[src/rtl/mwc_timeout_counter.sv]
// mwc_timeout_counter: counts idle armed cycles, expired when TIMEOUT-1 is reached
module mwc_timeout_counter #(
    parameter int TIMEOUT = 1024
) (
    input  logic clk,
    input  logic reset,
    input  logic clr_i,
    input  logic en_i,
    output logic expired_o
);
    localparam int CW = $clog2(TIMEOUT);
    logic [CW-1:0] cnt_q, cnt_d;
    assign cnt_d = clr_i ? '0 : en_i ? cnt_q + CW'(1) : cnt_q;
    assign expired_o = cnt_q == CW'(TIMEOUT - 1);
    always_ff @(posedge clk or posedge reset)
        if (reset) cnt_q <= '0;
        else cnt_q <= cnt_d;
endmodule

[config.mk]
export PLATFORM = asap7
export DESIGN_NAME = mwc_timeout_counter
export DESIGN_NICKNAME = d
export VERILOG_FILES = /design/src/rtl/mwc_timeout_counter.sv
export SDC_FILE = /design/constraint.sdc
export NUM_CORES = 1
export LEC_CHECK = 0
export ABC_AREA = 1
export BUFFER_PORTS_ARGS = -buffer_cell BUFx2_ASAP7_75t_R
export CAP_MARGIN = 20
export CORE_MARGIN = 1.2
export CORE_UTILIZATION = 39
export CORNER = BC
export DETAILED_ROUTE_END_ITERATION = 16
export HOLD_SLACK_MARGIN = 5.0
export SYNTH_ARGS = -nofsm -noshare
export SYNTH_HDL_FRONTEND = slang
export SYNTH_SLANG_ARGS = --single-unit
[constraint.sdc]
# times in ps, capacitances in fF
create_clock -name clk -period 190 [get_ports clk]
set_input_delay 38 -clock clk [delete_from_list [all_inputs] [get_ports clk]]
set_output_delay 38 -clock clk [all_outputs]
set_load 1 [all_outputs]
==> reports/metrics.yaml, run 1 <==
setup_path:
  cpLargestDelayFamily: "simple AND/OR/NAND/NOR gates"
  crit_arrival_ps: 147
  setup.worst_path.class: "flop to output port"
  cp_slowest_cell: "DFFASRHQNx1"
  critPathCaptureType: "output port"
  critPathMaxFanout: 2
  worstPathRequired_ps: 152
  path_buf_inv: 2
  path_cells: "NOR2x1 -> NAND2x1 -> NOR2x1 -> NAND2x1 -> INVx1 -> BUFx3"
  cp-start-kind: "flop"
  cpPeakStageDelay_ps: 46
clocking:
  cts_tree: "built"
  htree_levels: 1
  numCtsBuffers: 3
  clock_latency_ps: 29
  cts_num_sinks: 10
  clkTransAtPathRegs_ps: 15
  clockBufferDepth: 2
  cts.root.buffer_cell: "BUFx2"
  ctsHoldBuffers: 0
run_status:
  status: "completed"
grt:
  grt_max_degree: 11
  grt_pass1_vias: 559
  overflow: 0
  grt_pass1_wl_um: 239
  grt.total_usage_pct: 3.81
layout:
  area_growth_pct: 33.8
  final_cell_mix: "BUFx3 (14), DFFASRHQNx1 (10), TIEHIx1 (10)"
  reg_top3: "cnt_q x10"
  layout-drive-gt1-share_pct: 38.7
  max_flop_register: "cnt_q"
  final_area_um2: 12.3
  final_core_util_pct: 55.7
  finalNetCount: 98
  largest_reg_flops: 10
  diodes: 0
  final_common_cell: "BUFx3"
pwr:
  powerDensity_nw_per_um2: 11600
  pwr-share-seq_pct: 34.2
  p_int_uw: 99.1
  combPwrFrac_pct: 14.5
  p_leak_uw: 0.00641
  switching_share_pct: 30.7
  switching_power_uw: 44.0
  clkPwrFrac_pct: 51.3
  irDropWorstVdd_v: 0.00316
logic_synthesis:
  synth_area_per_cell_um2: 0.144
  ys_types: 20
  ys_seq_area_share_pct: 41.3
  synth_top_area_share_pct: 41.3
  async_flop_share_pct: 100
  yosysWarnings: 1
  syn_area_um2: 9.19
  synthTopCellsByArea: "DFFASRHQNx1 (41%), NOR2x1 (7.6%), OAI21x1 (7.6%)"
  postSynthCellCount: 64
  yosys.area.top_type: "DFFASRHQNx1"
  ys_seq_elements: 10
  synth_top_flop_cell: "DFFASRHQNx1"
detailed_routing:
  vias: 600
  drt-initial-drc-count: 1
  ant_nets: 0
  drc: 0
  vias_per_cell: 4.72
  firstDrtPassIters: 2
  avgRoutedWirePerCell_um: 1.12
  drt_wl_total_um: 142
sta:
  rsz0062_at_grt: "true"
  holdWs_ps: 20.7
  tns_ps: 0
  tightest_slew_ps: 64.4
  hold_violations: 0
  layout_min_cycle_time_ps: 185
  setup_viol: 0
  final.period_utilization_pct: 97.2
  slew_headroom_pct: 79.9
  fmax_mhz: 5410
  fin_worst_skew_ps: 1.57
  drv_slew: 0
placed_design:
  placed_area_um2: 10.8
  place_congestion: 0.451
  portBuffers: 4
  place_hpwl_um: 97
worst_hold_path:
  hold_class: "input port to asynchronous set/reset pin"
die:
  dieHeight_um: 7.25
  core_um2: 22.1
  initial_core_util_pct: 41.6
  pin_count: 5
  rows: 17
  die_area_um2: 52.6
  die_x_um: 7.25
job:
  drv_cap: 0
==> cell usage after synthesis, types with 2 or more instances <==
master and instances:
INVx1 9, NOR2x1 8, OAI21x1 6, NAND2x1 6
DFFASRHQNx1 10, NOR2x2 3, OA21x2 2, NOR3x1 2
AND3x1 2, NAND2x2 2, AOI21x1 5
==> area by class of cell <==
cell class              instances  area (µm²)
tie cells                      10       0.437
fillers                       118        9.77
multi-input cells              41        4.65
flip-flops and latches         10        3.79
clock buffers                   4       0.394
inverters                      11       0.583
repair buffers                 17        1.44
well taps                      34       0.991
==> power by group through the flow <==
stage	Combinational [µW]	Clock, µW	Sequential [µW]
after floorplan	15.2	0	50.6
after global placement	17.0	0	50.7
after detailed placement	17.2	0	50.8
after CTS	19.9	75.0	48.9
after global routing	21.8	78.8	48.9
final	20.7	73.5	49.0
==> per-layer routing <==
layer	global-route usage, %	vias to the layer above	part of all wire, %	routed length [µm]
M1	-	245	-	-
M2	8.11	333	43	61
M3	7.16	17	49	70
M4	1.62	5	4.2	6
M5	1.92	0	2.8	4
M6	0	0	0	0
M7	0	-	0	0
==> final timing paths <==
check                          from         to  slack (ps)  cells past startpoint
min reg2reg                cnt_q[9]   cnt_q[9]          47                      3
max in group asynchronous     reset   cnt_q[6]         158                      2
min in group clk              clr_i   cnt_q[6]          27                      2
max reg2reg                cnt_q[2]   cnt_q[8]          25                      7
min                           reset   cnt_q[3]          21                      2
max                        cnt_q[5]  expired_o           5                      6
==> cell families after synthesis <==
| logic type | synth area share (%) |
|---|---|
| other cells | 0.476 |
| simple gates | 33.5 |
| compound gates | 17.1 |
| buf+inv | 7.62 |
| flops | 41.3 |
==> stage by stage <==
step | setup WS (ps) | instances | total power, µW
after global placement | 21.4 | 111 | 67.7
after CTS | 0.00931 | 120 | 144
after global routing | -2.46 | 127 | 150
after detailed placement | 21.3 | 111 | 68.0
final | 5.25 | 127 | 143
after floorplan | 33.0 | 73 | 65.8
==> repair_timing <==
item,4_1_cts,5_1_grt
resized for setup,0,3
endpoints found under the setup margin,1,1
pin swaps,3,5
setup buffers,5,7
(Power assumes the default switching activity.)
==> inputs of run 2 (changes only) <==
==> constraint.sdc (replaced) <==
# times in ps, capacitances in fF
create_clock -name clk -period 183 [get_ports clk]
set_input_delay 36.6 -clock clk [delete_from_list [all_inputs] [get_ports clk]]
set_output_delay 36.6 -clock clk [all_outputs]
set_load 1 [all_outputs]
==> run 2 against run 1 <==
Net effect: non-clock buffer count decreased by 1; clock power decreased by 33%; global-route usage increased by 0.11 points; critical path depth unchanged; clock-buffer cell count decreased by 1; combinational power increased by 4%; first-iteration DRC count increased to 5.0 times the previous value; sequential share of layout area increased by 0.56 points; cell count decreased by 1.6%.
==> reports/metrics.yaml, run 2 (synthesis results as in run 1) <==
layout:
  seqCellArea_um2: 3.79
  reg_top3: "cnt_q x10"
  layout-drive-gt1-share_pct: 37.4
  multiInputGateArea_um2: 4.71
  finalNetCount: 97
  stdcell_count: 125
  final_area_um2: 12.1
  largest_reg_flops: 10
  num-fill-cells: 133
  diodes: 0
  area_growth_pct: 31.4
  final_cell_mix: "BUFx3 (13), DFFASRHQNx1 (10), TIEHIx1 (10)"
  final_core_util_pct: 54.7
  max_flop_register: "cnt_q"
  final_common_cell: "BUFx3"
detailed_routing:
  wl_m2_um: 61
  drt_wl_total_um: 138
  drt-initial-drc-count: 5
  avgRoutedWirePerCell_um: 1.10
  vias_per_cell: 4.77
  m3WireLength_um: 67
  firstDrtPassIters: 2
  ant_nets: 0
  drc: 0
  m4_length_um: 6
  vias: 596
grt:
  overflow: 0
  grt_pass1_vias: 595
  grt_max_degree: 11
  grt.total_usage_pct: 3.93
  grt_pass1_wl_um: 251
placed_design:
  post-place-ws_ps: 16.3
  placed_area_um2: 10.8
  place_hpwl_um: 105
  dpl.cell_count: 111
  place_congestion: 0.451
  portBuffers: 4
sta:
  fin_worst_skew_ps: 2.03
  hold_violations: 0
  final.period_utilization_pct: 98.1
  rsz0062_at_grt: "true"
  drv_slew: 0
  layout_min_cycle_time_ps: 180
  slew_headroom_pct: 80.5
  setup_viol: 0
  fmax_mhz: 5570
  worst_slack_ps: 3.47
  tightest_slew_ps: 62.4
setup_path:
  worstPathRequired_ps: 146
  critPathMaxFanout: 2
  critPathCaptureType: "output port"
  cp-start-kind: "flop"
  crit_arrival_ps: 143
  setup.worst_path.class: "flop to output port"
pwr:
  p_leak_uw: 0.00609
  powerDensity_nw_per_um2: 10100
  p_total_uw: 122
  irDropWorstVdd_v: 0.00306
clocking:
  clock_latency_ps: 29
  cts_num_sinks: 10
  cts.root.buffer_cell: "BUFx2"
  clockBufferDepth: 2
  cts_tree: "built"
  htree_levels: 1
  ctsHoldBuffers: 0
  clkTransAtPathRegs_ps: 14
  numCtsBuffers: 3
job:
  drv_cap: 0
run_status:
  status: "completed"
die:
  initial_core_util_pct: 41.6
  die_area_um2: 52.6
  rows: 17
  core_um2: 22.1
  dieHeight_um: 7.25
  die_x_um: 7.25
  pin_count: 5
worst_hold_path:
  hold_class: "input port to asynchronous set/reset pin"
-- run 2: path summary, 6_finish.rpt --
| kind | startpoint | to | slack (ps) | cells after the start |
|---|---|---|---|---|
| hold / removal | reset | cnt_q[3] | 19 | 2 |
| hold reg to reg | cnt_q[9] | cnt_q[9] | 47 | 3 |
| min in group clk | clr_i | cnt_q[6] | 26 | 2 |
| max in group asynchronous | reset | cnt_q[5] | 151 | 2 |
| setup reg to reg | cnt_q[1] | cnt_q[8] | 33 | 6 |
| setup / recovery | cnt_q[4] | expired_o | 3 | 6 |
-- run 2: layout make-up --
class                      instances  share of cell area [%]
timing repair buffer              16                    11.2
multi-input combinational         41                    39.0
tap                               34                    8.21
inverter                          11                    4.71
sequential                        10                    31.4
clock buffer                       3                    1.81
tie                               10                    3.62
-- run 2: worst max-delay path, stage by stage, from the launching register on --
cell and delay (ps):
DFFASRHQNx1 45, NOR2x1 14, NAND2x1 15, NOR2x1 10
NAND2x1 11, INVx1 7, BUFx3 13
-- run 2: layer usage --
layer  global-route usage (%)  part of all wire [%]  vias up
M5                       2.00                  0.72        0
M6                          0                     0        0
M3                       7.22                    49       19
M7                          0                     0        -
M2                       8.91                    44      332
M4                       1.22                   4.3        3
M1                          -                     -      242
-- run 2: metrics by stage --
step	TNS [ps]	hold WS, ps
after floorplan	0	34.7
after global placement	0	40.0
after detailed placement	0	41.7
after CTS	0	20.1
after global routing	-3.72	20.3
final	0	19.1
-- run 2: power breakdown --
group	switching, µW	leakage, µW	total, µW	internal [µW]
clock network	27.0	0.000130	49.1	22.1
registers	1.86	0.00101	50.9	49.0
logic	14.0	0.00495	21.6	7.64
total	42.9	0.00609	122	78.7
-- run 2: repair_timing --
action	4_1_cts	5_1_grt
pin swaps	6	4
setup buffers	9	2
resized for setup	2	1
endpoints found under the setup margin	1	1
==> inputs of run 3 (changes only) <==
--- a/config.mk
+++ b/config.mk
@@ -13,6 +13,7 @@
 export CORNER = BC
 export DETAILED_ROUTE_END_ITERATION = 16
 export HOLD_SLACK_MARGIN = 5.0
+export MAX_ROUTING_LAYER = M5
 export SYNTH_ARGS = -nofsm -noshare
 export SYNTH_HDL_FRONTEND = slang
 export SYNTH_SLANG_ARGS = --single-unit
==> run 3 against run 2 <==
Net effect: global-route usage up 1.2 points; die area unchanged; largest power group unchanged; sequential cell count unchanged; critical path type unchanged; sequential share of layout area up 0.62 points.
==> reports/metrics.yaml, run 3 (synthesis results as in run 1) <==
pwr:
  p_leak_uw: 0.00582
  combPwrFrac_pct: 17.7
  pwr-share-seq_pct: 41.9
  p_total_uw: 121
  clkPwrFrac_pct: 40.5
  p_int_uw: 78.7
  switching_share_pct: 35.0
  powerDensity_nw_per_um2: 10200
  irDropWorstVdd_v: 0.00283
  switching_power_uw: 42.4
setup_path:
  worstPathRequired_ps: 146
  r2r_start: "cnt_q[3]"
  critPathMaxFanout: 2
  critPathCaptureType: "output port"
  r2r_cells: 6
  cp-start-kind: "flop"
  worstReg2RegEnd: "cnt_q[8]"
  rrSetupSlack_ps: 32
  setup.worst_path.class: "flop to output port"
  crit_arrival_ps: 145
layout:
  diodes: 0
  reg_top3: "cnt_q x10"
  finalNetCount: 95
  final_cell_mix: "BUFx3 (11), DFFASRHQNx1 (10), TIEHIx1 (10)"
  final_common_cell: "BUFx3"
  num-fill-cells: 139
  max_flop_register: "cnt_q"
  layout-drive-gt1-share_pct: 34.8
  multiInputGateArea_um2: 4.65
  final_core_util_pct: 53.7
  final_area_um2: 11.8
  seqCellArea_um2: 3.79
  largest_reg_flops: 10
  area_growth_pct: 28.9
job:
  drv_cap: 0
sta:
  setup_viol: 0
  final.period_utilization_pct: 99.0
  holdWs_ps: 19.5
  hold_violations: 0
  drv_slew: 0
  tightest_slew_ps: 62.5
  fin_worst_skew_ps: 1.61
  worst_slack_ps: 1.74
  rsz0062_at_grt: "true"
  fmax_mhz: 5520
  slew_headroom_pct: 80.5
  layout_min_cycle_time_ps: 181
die:
  die_area_um2: 52.6
  rows: 17
  die_x_um: 7.25
  core_um2: 22.1
  dieHeight_um: 7.25
  initial_core_util_pct: 41.6
  pin_count: 5
detailed_routing:
  vias: 559
  drc: 0
  firstDrtPassIters: 3
  drt-initial-drc-count: 15
  ant_nets: 0
  vias_per_cell: 4.54
  avgRoutedWirePerCell_um: 1.07
  drt_wl_total_um: 132
placed_design:
  place_congestion: 0.442
  placed_area_um2: 10.8
  place_hpwl_um: 103
  portBuffers: 4
  post-place-ws_ps: 16.1
run_status:
  status: "completed"
clocking:
  ctsHoldBuffers: 0
  cts.root.buffer_cell: "BUFx2"
  htree_levels: 1
  clock_latency_ps: 29
  clockBufferDepth: 2
  clkTransAtPathRegs_ps: 14
  numCtsBuffers: 3
  cts_num_sinks: 10
  cts_tree: "built"
grt:
  grt_pass1_vias: 588
  grt_pass1_wl_um: 250
  grt_max_degree: 11
  overflow: 0
  grt.total_usage_pct: 5.13
worst_hold_path:
  hold_class: "input port to asynchronous set/reset pin"
==> run 3: metal layers <==
metal	track usage (%)	vias up	routed length [µm]
M7	-	-	0
M6	-	0	0
M5	2.33	0	5
M4	1.22	6	3
M3	7.47	12	62
M2	8.36	303	60
M1	-	238	-
==> run 3: critical path, stage by stage, from the launching register on <==
cell         delay [ps]
DFFASRHQNx1          45
NOR2x1               18
NAND2x2              13
INVx1                 7
NAND2x1              12
INVx1                 7
BUFx3                13
==> run 3: worst max path at each step <==
stage                     cells past startpoint         to  slack [ps]     start
after CTS                                     6  expired_o      0.0009  cnt_q[3]
after detailed placement                      6  expired_o          16  cnt_q[4]
after global placement                        6  expired_o          18  cnt_q[4]
after global routing                          6  expired_o          -8  cnt_q[4]
after floorplan                               5  expired_o          27  cnt_q[0]
final                                         6  expired_o           2  cnt_q[3]
==> run 3: power by group through the flow <==
stage                     Clock, µW  Combinational, µW  Sequential (µW)
after global placement            0               17.8             52.7
final                          49.0               21.4             50.7
after floorplan                   0               15.8             52.6
after global routing           53.5               22.8             50.8
after CTS                      50.1               21.5             50.7
after detailed placement          0               17.8             52.8
==> run 3: final cells by class <==
| class | count | area share (%) |
|---|---|---|
| multi-input cells | 41 | 39.3 |
| flip-flops and latches | 10 | 32.0 |
| repair buffers | 14 | 9.98 |
| well taps | 34 | 8.37 |
| inverters | 11 | 4.80 |
| tie cells | 10 | 3.69 |
| clock buffers | 3 | 1.85 |
==> run 3: what timing repair did <==
action / in CTS / in global routing
setup endpoints to repair: 1 / 1
resized for setup: 1 / 1
pin swaps: 4 / 1
setup buffers: 8 / 1
==> run 3: stage by stage <==
stage,setup TNS (ps),instances
after floorplan,0,73
after global placement,0,111
after detailed placement,0,111
after CTS,0,122
after global routing,-7.78,123
final,0,123
